==> src/rtl/tt_scan_pkg.sv <==
// Shared types and constants for the truth-table scanner and its capture block.
package tt_scan_pkg;

   localparam int unsigned TT_WIDTH = 16;
   localparam int unsigned TT_IDX_W = 4;
   localparam int unsigned CNT_W    = 4;

   typedef enum logic [1:0] {
      IDLE   = 2'd0,
      DRIVE  = 2'd1,
      SAMPLE = 2'd2,
      DONE   = 2'd3
   } scanState_t;

   // Vector presented to the function under test.
   typedef struct packed {
      logic a;
      logic b;
      logic c;
      logic d;
   } ttVector_t;

   // With three swept inputs, idx[2:0] drives a..c and d is tied low.
   function automatic ttVector_t mapVector(input logic [TT_IDX_W-1:0] idx,
                                           input int unsigned numVars);
      ttVector_t v;
      if (numVars == 3) v = ttVector_t'({idx[2:0], 1'b0});
      else              v = ttVector_t'(idx);
      return v;
   endfunction

endpackage

==> src/rtl/tt_scan_capture.sv <==
// Truth-table capture registers plus sticky first-mismatch tracking.
// With TT_SCAN_EXPECT_EN, the next-state tables are exported for the end-of-scan compare.
module tt_scan_capture
   import tt_scan_pkg::*;
(
   input  logic                clk,
   input  logic                rst,
   input  logic                clear,
   input  logic                sampleEn,
   input  logic [TT_IDX_W-1:0] idx,
   input  logic                fmin,
   input  logic                fmax,
   output logic [TT_WIDTH-1:0] ttMin,
   output logic [TT_WIDTH-1:0] ttMax,
   output logic                mismatch,
   output logic [TT_IDX_W-1:0] firstMismatchIdx
`ifdef TT_SCAN_EXPECT_EN
   ,
   output logic [TT_WIDTH-1:0] ttMinNext_c,
   output logic [TT_WIDTH-1:0] ttMaxNext_c
`endif
);

   logic [TT_WIDTH-1:0] ttMinNxt;
   logic [TT_WIDTH-1:0] ttMaxNxt;

   // Tables with the current sample merged in.
   always_comb begin
      ttMinNxt = ttMin;
      ttMaxNxt = ttMax;
      if (sampleEn) begin
         ttMinNxt[idx] = fmin;
         ttMaxNxt[idx] = fmax;
      end
   end

`ifdef TT_SCAN_EXPECT_EN
   assign ttMinNext_c = ttMinNxt;
   assign ttMaxNext_c = ttMaxNxt;
`endif

   always_ff @(posedge clk) begin
      if (rst || clear) begin
         ttMin            <= '0;
         ttMax            <= '0;
         mismatch         <= 1'b0;
         firstMismatchIdx <= '0;
      end else begin
         ttMin <= ttMinNxt;
         ttMax <= ttMaxNxt;
         // Only the lowest differing index is kept.
         if (sampleEn && (fmin != fmax) && !mismatch) begin
            mismatch         <= 1'b1;
            firstMismatchIdx <= idx;
         end
      end
   end

endmodule

==> src/rtl/truth_table_scanner.sv <==
// Sweeps all input vectors of a 3/4-input function and captures SOP/POS truth tables.
// Optional TT_SCAN_EXPECT_EN adds a reference table input and an expect_fail flag.
module truth_table_scanner
   import tt_scan_pkg::*;
#(
   parameter int unsigned NUM_VARS      = 4,
   parameter int unsigned SETTLE_CYCLES = 1
) (
   input  logic                clk,
   input  logic                rst,
   input  logic                start,
   output logic                a,
   output logic                b,
   output logic                c,
   output logic                d,
   input  logic                fmin_i,
   input  logic                fmax_i,
   output logic                busy,
   output logic                done,
   output logic [TT_WIDTH-1:0] tt_min,
   output logic [TT_WIDTH-1:0] tt_max,
   output logic                mismatch,
   output logic [TT_IDX_W-1:0] first_mismatch_idx
`ifdef TT_SCAN_EXPECT_EN
   ,
   input  logic [TT_WIDTH-1:0] expected,
   output logic                expect_fail
`endif
);

   localparam logic [TT_IDX_W-1:0] LAST_IDX    = TT_IDX_W'((32'd1 << NUM_VARS) - 32'd1);
   localparam logic [CNT_W-1:0]    SETTLE_LAST = CNT_W'(SETTLE_CYCLES - 32'd1);

   scanState_t          state, nextState;
   logic [TT_IDX_W-1:0] idx, nextIdx;
   logic [CNT_W-1:0]    settleCnt, nextCnt;
   logic                clearTt;
   logic                sampleEn;
   logic                busyNext;
   ttVector_t           vecQ;

   // Next-state, index and settle-counter logic.
   always_comb begin
      nextState = state;
      nextIdx   = idx;
      nextCnt   = settleCnt;
      clearTt   = 1'b0;
      sampleEn  = 1'b0;
      unique case (state)
         IDLE: begin
            if (start) begin
               clearTt   = 1'b1;
               nextIdx   = '0;
               nextCnt   = '0;
               nextState = DRIVE;
            end
         end
         DRIVE: begin
            if (settleCnt == SETTLE_LAST) begin
               nextCnt   = '0;
               nextState = SAMPLE;
            end else begin
               nextCnt = settleCnt + CNT_W'(1);
            end
         end
         SAMPLE: begin
            sampleEn = 1'b1;
            nextCnt  = '0;
            if (idx == LAST_IDX) begin
               nextState = DONE;
            end else begin
               nextIdx   = idx + TT_IDX_W'(1);
               nextState = DRIVE;
            end
         end
         DONE:    nextState = IDLE;
         default: nextState = IDLE;
      endcase
   end

   assign busyNext = (nextState == DRIVE) || (nextState == SAMPLE);

   always_ff @(posedge clk) begin
      if (rst) state <= IDLE;
      else     state <= nextState;
   end

   // Outputs are registered from the next state so they line up with it.
   always_ff @(posedge clk) begin
      if (rst) begin
         idx       <= '0;
         settleCnt <= '0;
         vecQ      <= '0;
         busy      <= 1'b0;
         done      <= 1'b0;
      end else begin
         idx       <= nextIdx;
         settleCnt <= nextCnt;
         vecQ      <= busyNext ? mapVector(nextIdx, NUM_VARS) : '0;
         busy      <= busyNext;
         done      <= (nextState == DONE);
      end
   end

   assign a = vecQ.a;
   assign b = vecQ.b;
   assign c = vecQ.c;
   assign d = vecQ.d;

`ifdef TT_SCAN_EXPECT_EN
   localparam logic [TT_WIDTH-1:0] VEC_MASK =
      TT_WIDTH'((32'd1 << (32'd1 << NUM_VARS)) - 32'd1);

   logic [TT_WIDTH-1:0] ttMinNext;
   logic [TT_WIDTH-1:0] ttMaxNext;
`endif

   tt_scan_capture uCapture (
      .clk              (clk),
      .rst              (rst),
      .clear            (clearTt),
      .sampleEn         (sampleEn),
      .idx              (idx),
      .fmin             (fmin_i),
      .fmax             (fmax_i),
      .ttMin            (tt_min),
      .ttMax            (tt_max),
      .mismatch         (mismatch),
      .firstMismatchIdx (first_mismatch_idx)
`ifdef TT_SCAN_EXPECT_EN
      ,
      .ttMinNext_c      (ttMinNext),
      .ttMaxNext_c      (ttMaxNext)
`endif
   );

`ifdef TT_SCAN_EXPECT_EN
   // Evaluated on the last sample so the verdict is valid during DONE.
   always_ff @(posedge clk) begin
      if (rst || clearTt) begin
         expect_fail <= 1'b0;
      end else if (sampleEn && (nextState == DONE)) begin
         expect_fail <= (|((ttMinNext ^ expected) & VEC_MASK)) |
                        (|((ttMaxNext ^ expected) & VEC_MASK));
      end
   end
`endif

endmodule

==> config.mk <==
export PLATFORM = asap7
export DESIGN_NAME = truth_table_scanner
export DESIGN_NICKNAME = d
export VERILOG_FILES = /design/src/rtl/tt_scan_pkg.sv /design/src/rtl/tt_scan_capture.sv /design/src/rtl/truth_table_scanner.sv
export SDC_FILE = /design/constraint.sdc
export NUM_CORES = 1
export LEC_CHECK = 0
export BUFFER_PORTS_ARGS = -buffer_cell BUFx4_ASAP7_75t_R
export CAP_MARGIN = 20
export CORE_ASPECT_RATIO = 0.5
export CORE_MARGIN = 1.2
export CORE_UTILIZATION = 45
export CORNER = TC
export CTS_BUF_LIST = BUFx4_ASAP7_75t_R BUFx8_ASAP7_75t_R
export DETAILED_ROUTE_END_ITERATION = 6
export PLACE_DENSITY = 0.77
export SYNTH_ARGS = -nofsm -noshare
export SYNTH_HDL_FRONTEND = slang
export SYNTH_SLANG_ARGS = --single-unit
==> constraint.sdc <==
# times in ps, capacitances in fF
create_clock -name clk -period 285 [get_ports clk]
set_input_delay 57 -clock clk [delete_from_list [all_inputs] [get_ports clk]]
set_output_delay 57 -clock clk [all_outputs]
set_load 1 [all_outputs]
==> flow_metrics.env, run 1 <==
export IMPL_fp_dieW_um=15.1
export IMPL_synth_most_common_cell="DFFHQNx1"
export IMPL_synth_top_area_share_pct=42.9
export IMPL_cts_hold_repair_buffers=0
export IMPL_synth_top_cells_by_count="53 x DFFHQNx1, 50 x INVx1, 32 x OAI21x1"
export IMPL_synth_seq_cells=53
export IMPL_num_rows=22
export IMPL_vias=2565
export IMPL_postCtsSetupRepairBufs=0
export IMPL_fin_skew_ps=4.16
export IMPL_p_total_uw=370
export IMPL_fmax_mhz=3980
export IMPL_hold_viol=0
export IMPL_die_area_um2=131
export IMPL_path_max_fanout=15
export IMPL_finalCoreUtilization_pct=55.8
export IMPL_dp_cells=359
export IMPL_routed_wl_m3_um=322
export IMPL_die_y_um=8.73
export IMPL_synthArstFlopShare_pct=0
export IMPL_syn_nets=284
export IMPL_yosys_warnings=1
export IMPL_yosysUniqueCellTypes=27
export IMPL_yosys_area_top_type="DFFHQNx1"
export IMPL_setup_tns_ps=0
export IMPL_vias_per_cell=6.99
export IMPL_place_gp_congestion=0.543
export IMPL_period_minus_slack_ps=251
export IMPL_cts_root_buffer="BUFx4"
export IMPL_tritoncts="done"
export IMPL_maxCapViolCount=0
export IMPL_tightest_slew_ps=100
export IMPL_drt_total_wl_um=675
export IMPL_clock_sinks=53
export IMPL_areaGrowthSynthToFinish_pct=15.7
export IMPL_io_pins=48
export IMPL_hp_start="rst"
export IMPL_worst_endpoint_required_ps=333
export IMPL_synthCells=279
export IMPL_post_drt_wl_per_cell_um=1.84
export IMPL_power_density_nw_per_um2=8890
export IMPL_grt_pass1_wl_mm=1.12
export IMPL_netlist_top_cells_area="DFFHQNx1 43%, OAI21x1 10%, OA211x2 9.7%"
export IMPL_htreeDepth=2
export IMPL_rsz0062_at_grt="false"
export IMPL_clk_pin_slew_worst_paths_ps=28
export IMPL_cp_start_kind="flop"
export IMPL_status="finished, final reports clean"
export IMPL_syn_area_um2=36.0
export IMPL_maxSlewViolCount=0
export IMPL_grt_pass1_vias=2471
export IMPL_seq_area_frac_synth_pct=42.9
export IMPL_endpoint_kind="flop"
export IMPL_ir_worst_vdd_uv=3800
export IMPL_slew_headroom_pct=68.6
export IMPL_r2r_start="idx[0]"
export IMPL_nFillCells=373
export IMPL_hpwl_um=511
export IMPL_crit_start="idx[0]"
export IMPL_setup_viol=0
export IMPL_leakagePower_uw=0.0453
export IMPL_core_area_um2=74.7
export IMPL_cts_buffers=5
export IMPL_clock_path_buffers=2
export IMPL_finalCritPeriodShare_pct=88.1
export IMPL_fin_nets=327
export IMPL_initial_core_util_pct=48.2
export IMPL_crit_arrival_ps=299
export IMPL_drive_above_1_share_pct=40.9
export IMPL_hold_path_class="input port to flop"
export IMPL_cts_resized=0
export IMPL_drt_iter0_drc=63
export IMPL_m2_length_um=271
export IMPL_first_pass_iters=4
export IMPL_grt_ovfl_total=0
export IMPL_portBuffers=47
export IMPL_avgSynthCellArea_um2=0.129
export IMPL_insertion_delay_ps=59
export IMPL_fin_cells=367
export IMPL_ys_flop_type="DFFHQNx1"
export IMPL_wl_m4_um=57
export IMPL_track_usage_pct=6.45
export IMPL_critical_path_class="flop to flop"
export IMPL_route_detailed_drc=0
export IMPL_antennaDiodeCount=0
export IMPL_grt_max_degree=40
export IMPL_ant_nets=0
## state kept, by name, indices dropped and copies added (netlist names), 2 cells and up
signal	cells
idx	4
uCapture.ttMin	16
settleCnt	4
uCapture.firstMismatchIdx	4
state	2
uCapture.ttMax	16
## routing by layer
metal	global-route usage, %	share of wire (%)	vias to the layer above
M2	14.5	40	1361
M3	12.6	48	149
M4	2.38	8.4	39
M1	-	-	1016
M5	1.83	3.6	0
M7	0	0	-
M6	0	0	0
## cell usage in the layout (no fill, tap or decap), types with 2 or more instances in the layout
cell type  netlist  final
DFFHQNx1        53     53
BUFx4            0     52
INVx1           50     50
OAI21x1         32     32
OA211x2         30     30
OA21x2          15     15
OR2x2           13     13
AND3x1          10     10
NAND2x1         10     10
NOR2x1           9      9
OR3x1            8      8
BUFx3            7      8
OR4x1            7      7
AND2x2           6      6
AND4x1           4      4
AOI21x1          2      2
AO32x1           2      2
## worst max-delay path: stages, from the launching register on
cell      delay, ps
DFFHQNx1         75
INVx1            28
OR4x2            76
OAI21x1          23
OA211x2          30
## kinds of logic after synthesis
kind of cell	after synthesis	synth area share (%)
XOR/XNOR	1	0.445
AND/OR/NAND/NOR	70	17.8
AO/OA/AOI/OAI	84	26.8
buffers and inverters	71	12.1
flip-flops	53	42.9
## path summary, 6_finish.rpt
check	to	slack (ps)	depth (start not counted)
max	uCapture.ttMin[4]	34	4
min	state[1]	22	2
max reg2reg	uCapture.ttMin[4]	34	4
min reg2reg	uCapture.ttMax[6]	65	2
## per-stage QoR
| step | hold WS, ps | cell area, um^2 | worst slack (ps) |
|---|---|---|---|
| after floorplan | 63.2 | 36.0 | 47.3 |
| after CTS | 21.3 | 41.7 | 33.3 |
| after global routing | 20.5 | 41.7 | 27.3 |
| after detailed placement | 66.4 | 40.8 | 36.7 |
| after global placement | 65.7 | 40.8 | 42.6 |
| final | 22.0 | 41.7 | 33.8 |
## where the power goes
part           switching [uW]  internal [uW]  total [uW]
Combinational            17.7           12.0        29.8
Sequential               1.41            221         222
Clock                    71.2           46.9         118
## cell type report
cell class              instances  area [um^2]  share of cell area (%)
flip-flops and latches         53         15.5                    37.1
inverters                      51         2.25                    5.39
repair buffers                 56         5.64                    13.5
well taps                      44         1.28                    3.08
clock buffers                   6        0.685                    1.64
multi-input cells             155         16.2                    38.9
clock inverters                 2        0.160                   0.385
Power figures use the tool's default switching activity.
==> run 2, diff against run 1 <==
--- a/config.mk
+++ b/config.mk
@@ -13,7 +13,7 @@
 export CORNER = TC
 export CTS_BUF_LIST = BUFx4_ASAP7_75t_R BUFx8_ASAP7_75t_R
 export DETAILED_ROUTE_END_ITERATION = 6
-export PLACE_DENSITY = 0.77
+export PLACE_DENSITY = 0.68
 export SYNTH_ARGS = -nofsm -noshare
 export SYNTH_HDL_FRONTEND = slang
 export SYNTH_SLANG_ARGS = --single-unit
==> run 2 against run 1 <==
  * Combinational power is essentially flat
  * Global-route usage is 0.14 points higher
  * Clock skew decreased by 0.66 ps
  * Sequential power about the same
  * Clock power hardly changed
  * Worst hold slack worse by 0.67 ps
  * First-iteration DRC count down 38%
  * Critical path type unchanged
  * Highest routed layer unchanged
==> flow_metrics.env, run 2 (synthesis gave the netlist of run 1 again) <==
export IMPL_ir_worst_vdd_uv=3740
export IMPL_period_minus_slack_ps=263
export IMPL_crit_path_cell_trace="INVx2 > OR4x2 > OR2x2 > OA211x2"
export IMPL_hold_viol=0
export IMPL_post_drt_wl_per_cell_um=1.87
export IMPL_cpPeakStageDelay_ps=77
export IMPL_place_area_um2=40.8
export IMPL_critical_path_class="flop to flop"
export IMPL_hold_path_class="input port to flop"
export IMPL_register_area_um2=15.5
export IMPL_clk_pin_slew_worst_paths_ps=28
export IMPL_status="finished, final reports clean"
export IMPL_portBuffers=47
export IMPL_grt_pass1_vias=2423
export IMPL_hpwl_um=520
export IMPL_dp_cells=359
export IMPL_postLayoutCellArea_um2=41.6
export IMPL_ant_nets=0
export IMPL_drive_above_1_share_pct=40.9
export IMPL_cp_num_buf_inv=1
export IMPL_power_density_nw_per_um2=8840
export IMPL_cp_top_family="simple AND/OR/NAND/NOR gates"
export IMPL_cp_depth=4
export IMPL_path_max_fanout=15
export IMPL_rsz0062_at_grt="false"
export IMPL_track_usage_pct=6.59
export IMPL_grt_ovfl_total=0
export IMPL_core_area_um2=74.7
export IMPL_initial_core_util_pct=48.2
export IMPL_cp_endpoint="uCapture.ttMin[2]"
export IMPL_setup_tns_ps=0
export IMPL_multiInputGateArea_um2=16.2
export IMPL_whs_ps=21.4
export IMPL_htreeDepth=2
export IMPL_antennaDiodeCount=0
export IMPL_cts_hold_repair_buffers=0
export IMPL_num_rows=22
export IMPL_drt_total_wl_um=685
export IMPL_fin_cells=367
export IMPL_tritoncts="done"
export IMPL_die_area_um2=131
export IMPL_fp_dieW_um=15.1
export IMPL_areaGrowthSynthToFinish_pct=15.6
export IMPL_clock_path_buffers=2
export IMPL_worst_endpoint_required_ps=342
export IMPL_finalCoreUtilization_pct=55.7
export IMPL_maxSlewViolCount=0
export IMPL_grt_pass1_wl_mm=1.15
export IMPL_wl_m4_um=46
export IMPL_place_gp_congestion=0.521
export IMPL_vias=2515
export IMPL_vias_per_cell=6.85
export IMPL_insertion_delay_ps=58
export IMPL_cpMaxStageDelayCell="OR4x2"
export IMPL_reg_largest_list="uCapture.ttMax x16, uCapture.ttMin x16"
export IMPL_cts_resized=0
export IMPL_drt_iter0_drc=39
export IMPL_finalCritPeriodShare_pct=92.2
export IMPL_layout_commonest_cell="BUFx4"
export IMPL_fmax_mhz=3800
export IMPL_cp_start_kind="flop"
export IMPL_endpoint_kind="flop"
export IMPL_reg2reg_slack_ps=22
export IMPL_first_pass_iters=2
export IMPL_cts_root_buffer="BUFx4"
export IMPL_io_pins=48
export IMPL_fin_nets=327
export IMPL_cts_buffers=5
export IMPL_fin_skew_ps=3.50
export IMPL_tightest_slew_ps=104
export IMPL_r2r_start="state[0]"
export IMPL_postCtsSetupRepairBufs=0
export IMPL_m2_length_um=293
export IMPL_final_cell_mix="54 x BUFx4, 53 x DFFHQNx1, 50 x INVx1"
export IMPL_route_detailed_drc=0
export IMPL_leakagePower_uw=0.0453
export IMPL_setup_viol=0
export IMPL_die_y_um=8.73
export IMPL_r2r_cells=4
export IMPL_routed_wl_m3_um=319
export IMPL_nFillCells=406
export IMPL_r2r_end="uCapture.ttMin[2]"
export IMPL_crit_arrival_ps=319
export IMPL_maxCapViolCount=0
export IMPL_clock_sinks=53
export IMPL_slew_headroom_pct=67.6
export IMPL_grt_max_degree=41
export IMPL_crit_start="state[0]"
## run 2: changes by cell type in the layout (fill, tap and decap cells not counted)
| cell | delta |
|---|---|
| BUFx4 | +2 |
| INVx3 | -1 |
| BUFx8 | -1 |
## run 2: report_power, final
group / internal [uW] / leakage, uW / switching (uW)
registers: 221 / 0.0116 / 1.89
clock network: 46.1 / 0.000938 / 69.6
logic: 12.0 / 0.0327 / 17.5
total: 279 / 0.0453 / 89.0
## run 2: how the worst min path moves through the flow
stage                                 start                end  slack, ps  cells past startpoint
after global routing                    rst           state[1]         20                      2
after floorplan           uCapture.ttMax[6]  uCapture.ttMax[6]         63                      2
after CTS                               rst           state[1]         20                      2
after global placement    uCapture.ttMax[6]  uCapture.ttMax[6]         66                      2
after detailed placement  uCapture.ttMax[6]  uCapture.ttMax[6]         65                      2
final                                   rst           state[1]         21                      2
## run 2: final cells by class
class | count | area share, %
clock buffer | 7 | 1.72
clock inverter | 1 | 0.210
multi-input combinational | 155 | 38.9
sequential | 53 | 37.1
tap | 44 | 3.08
timing repair buffer | 56 | 13.6
inverter | 51 | 5.39
## run 2: worst register-to-register path, stage delays in order, from the launching register on
cell and delay (ps):
DFFHQNx1 77, INVx2 35, OR4x2 79, OR2x2 40, OA211x2 31
## run 2: per-layer routing
metal  global-route usage [%]  up-vias  share of wire (%)
M1                          -     1016                  -
M5                       1.89        0                3.6
M3                       12.6      114                 47
M2                       15.1     1349                 43
M7                          0        -                  0
M4                       2.41       36                6.7
M6                          0        0                  0
## run 2: per-stage QoR
stage	total power [uW]	worst slack, ps
finish	368	22.2
global route	379	16.3
floorplan	258	47.3
CTS	369	23.8
global placement	262	32.2
detailed placement	262	28.7
==> run 3, diff against run 2 <==
--- a/config.mk
+++ b/config.mk
@@ -9,11 +9,11 @@
 export CAP_MARGIN = 20
 export CORE_ASPECT_RATIO = 0.5
 export CORE_MARGIN = 1.2
-export CORE_UTILIZATION = 45
+export CORE_UTILIZATION = 58
 export CORNER = TC
 export CTS_BUF_LIST = BUFx4_ASAP7_75t_R BUFx8_ASAP7_75t_R
 export DETAILED_ROUTE_END_ITERATION = 6
-export PLACE_DENSITY = 0.68
+export PLACE_DENSITY = 0.91
 export SYNTH_ARGS = -nofsm -noshare
 export SYNTH_HDL_FRONTEND = slang
 export SYNTH_SLANG_ARGS = --single-unit
==> run 3 against run 2 <==
  * Non-clock buffer count rose by 2
  * Combinational power rose by 4%
  * Power rose by 0.79%
  * Flip-flop and latch count unchanged
  * Critical path depth did not move
  * Sequential share of layout area decreased by 0.091 points
  * Wire length decreased by 5.4%
  * Clock skew grew 1.3 ps
  * Final cell count decreased by 0.54%
  * Clock-buffer cell count fell by 1
  * Critical path type unchanged
  * Critical endpoint is now uCapture.ttMin[3]
==> flow_metrics.env, run 3 (synthesis gave the netlist of run 1 again) <==
export IMPL_reg2reg_slack_ps=26
export IMPL_clock_path_buffers=2
export IMPL_drive_above_1_share_pct=41.2
export IMPL_grt_pass1_vias=2501
export IMPL_r2r_start="state[1]"
export IMPL_die_area_um2=108
export IMPL_r2r_cells=4
export IMPL_place_gp_congestion=0.539
export IMPL_tightest_slew_ps=107
export IMPL_num_rows=20
export IMPL_final_cell_mix="53 x DFFHQNx1, 52 x BUFx4, 50 x INVx1"
export IMPL_leakagePower_uw=0.0456
export IMPL_endpoint_kind="flop"
export IMPL_ir_worst_vdd_uv=5160
export IMPL_clk_pin_slew_worst_paths_ps=28
export IMPL_rsz0062_at_grt="false"
export IMPL_status="finished, final reports clean"
export IMPL_setup_tns_ps=0
export IMPL_vias_per_cell=7.01
export IMPL_cp_start_kind="flop"
export IMPL_postCtsSetupRepairBufs=0
export IMPL_dp_cells=357
export IMPL_setup_slack_ps=25.7
export IMPL_cts_root_buffer="BUFx4"
export IMPL_maxSlewViolCount=0
export IMPL_slew_headroom_pct=66.7
export IMPL_antennaDiodeCount=0
export IMPL_core_area_um2=59.8
export IMPL_grt_pass1_wl_mm=1.09
export IMPL_place_ws_ps=28.5
export IMPL_hpwl_um=505
export IMPL_multiInputGateArea_um2=16.2
export IMPL_fin_nets=329
export IMPL_cp_endpoint="uCapture.ttMin[3]"
export IMPL_post_drt_wl_per_cell_um=1.78
export IMPL_finalCritPeriodShare_pct=91.0
export IMPL_fin_cells=365
export IMPL_hold_path_class="input port to flop"
export IMPL_ant_nets=0
export IMPL_areaGrowthSynthToFinish_pct=15.9
export IMPL_fp_dieW_um=13.5
export IMPL_tritoncts="done"
export IMPL_fin_skew_ps=4.81
export IMPL_io_pins=48
export IMPL_clock_sinks=53
export IMPL_whs_ps=20.3
export IMPL_critical_path_class="flop to flop"
export IMPL_cts_hold_repair_buffers=0
export IMPL_insertion_delay_ps=59
export IMPL_cts_buffers=5
export IMPL_fmax_mhz=3860
export IMPL_path_max_fanout=11
export IMPL_r2r_end="uCapture.ttMin[3]"
export IMPL_die_y_um=7.97
export IMPL_initial_core_util_pct=60.2
export IMPL_period_minus_slack_ps=259
export IMPL_track_usage_pct=7.87
export IMPL_grt_ovfl_total=0
export IMPL_worst_endpoint_required_ps=343
export IMPL_cts_resized=0
export IMPL_route_detailed_drc=0
export IMPL_setup_viol=0
export IMPL_nFillCells=291
export IMPL_register_area_um2=15.5
export IMPL_htreeDepth=2
export IMPL_drt_iter0_drc=96
export IMPL_drt_total_wl_um=648
export IMPL_p_total_uw=371
export IMPL_reg_largest_list="uCapture.ttMax x16, uCapture.ttMin x16"
export IMPL_hold_viol=0
export IMPL_layout_commonest_cell="DFFHQNx1"
export IMPL_crit_arrival_ps=318
export IMPL_first_pass_iters=3
export IMPL_crit_start="state[1]"
export IMPL_portBuffers=47
export IMPL_vias=2558
export IMPL_maxCapViolCount=0
export IMPL_grt_max_degree=17
export IMPL_power_density_nw_per_um2=8890
run 3: changes by cell type in the layout (fill, tap and decap cells not counted), sizes merged:
cell | before | now
BUF | 63 | 64
INV | 52 | 53
run 3: routing by layer:
layer	vias up	wire length [um]	share of wire (%)	track usage, %
M7	-	0	0	0
M6	0	0	0	0
M5	0	38	5.9	3.25
M4	39	47	7.3	2.18
M3	127	304	47	15.6
M2	1372	258	40	17.4
M1	1020	-	-	-
run 3: final cells by class:
| cell class | instances | area share (%) |
|---|---|---|
| clock buffer | 6 | 1.64 |
| clock inverter | 2 | 0.384 |
| inverter | 51 | 5.38 |
| multi-input combinational | 155 | 38.8 |
| sequential | 53 | 37.0 |
| tap | 40 | 2.80 |
| timing repair buffer | 58 | 13.9 |
run 3: worst min-delay path by stage:
stage	cells past startpoint	slack, ps	from	to
floorplan	2	63	uCapture.ttMax[6]	uCapture.ttMax[6]
finish	2	20	rst	state[1]
CTS	2	19	rst	state[1]
global route	2	19	rst	state[1]
detailed placement	2	66	uCapture.ttMax[6]	uCapture.ttMax[6]
global placement	2	66	uCapture.ttMax[6]	uCapture.ttMax[6]
run 3: power breakdown:
part | switching (uW) | internal, uW
Sequential | 1.77 | 221
Combinational | 17.7 | 13.0
Clock | 70.7 | 46.9
Total | 90.2 | 281
run 3: metrics by stage:
stage,area [um^2],utilization [%]
finish,41.7,69.8
global route,41.7,69.8
CTS,41.7,69.8
detailed placement,40.9,68.4
global placement,40.9,68.4
floorplan,36.0,-
run 3: critical path, stage by stage, from the launching register on:
cell      delay, ps
DFFHQNx1         81
OR2x2            40
OR3x1            66
OR2x2            39
OA211x2          31
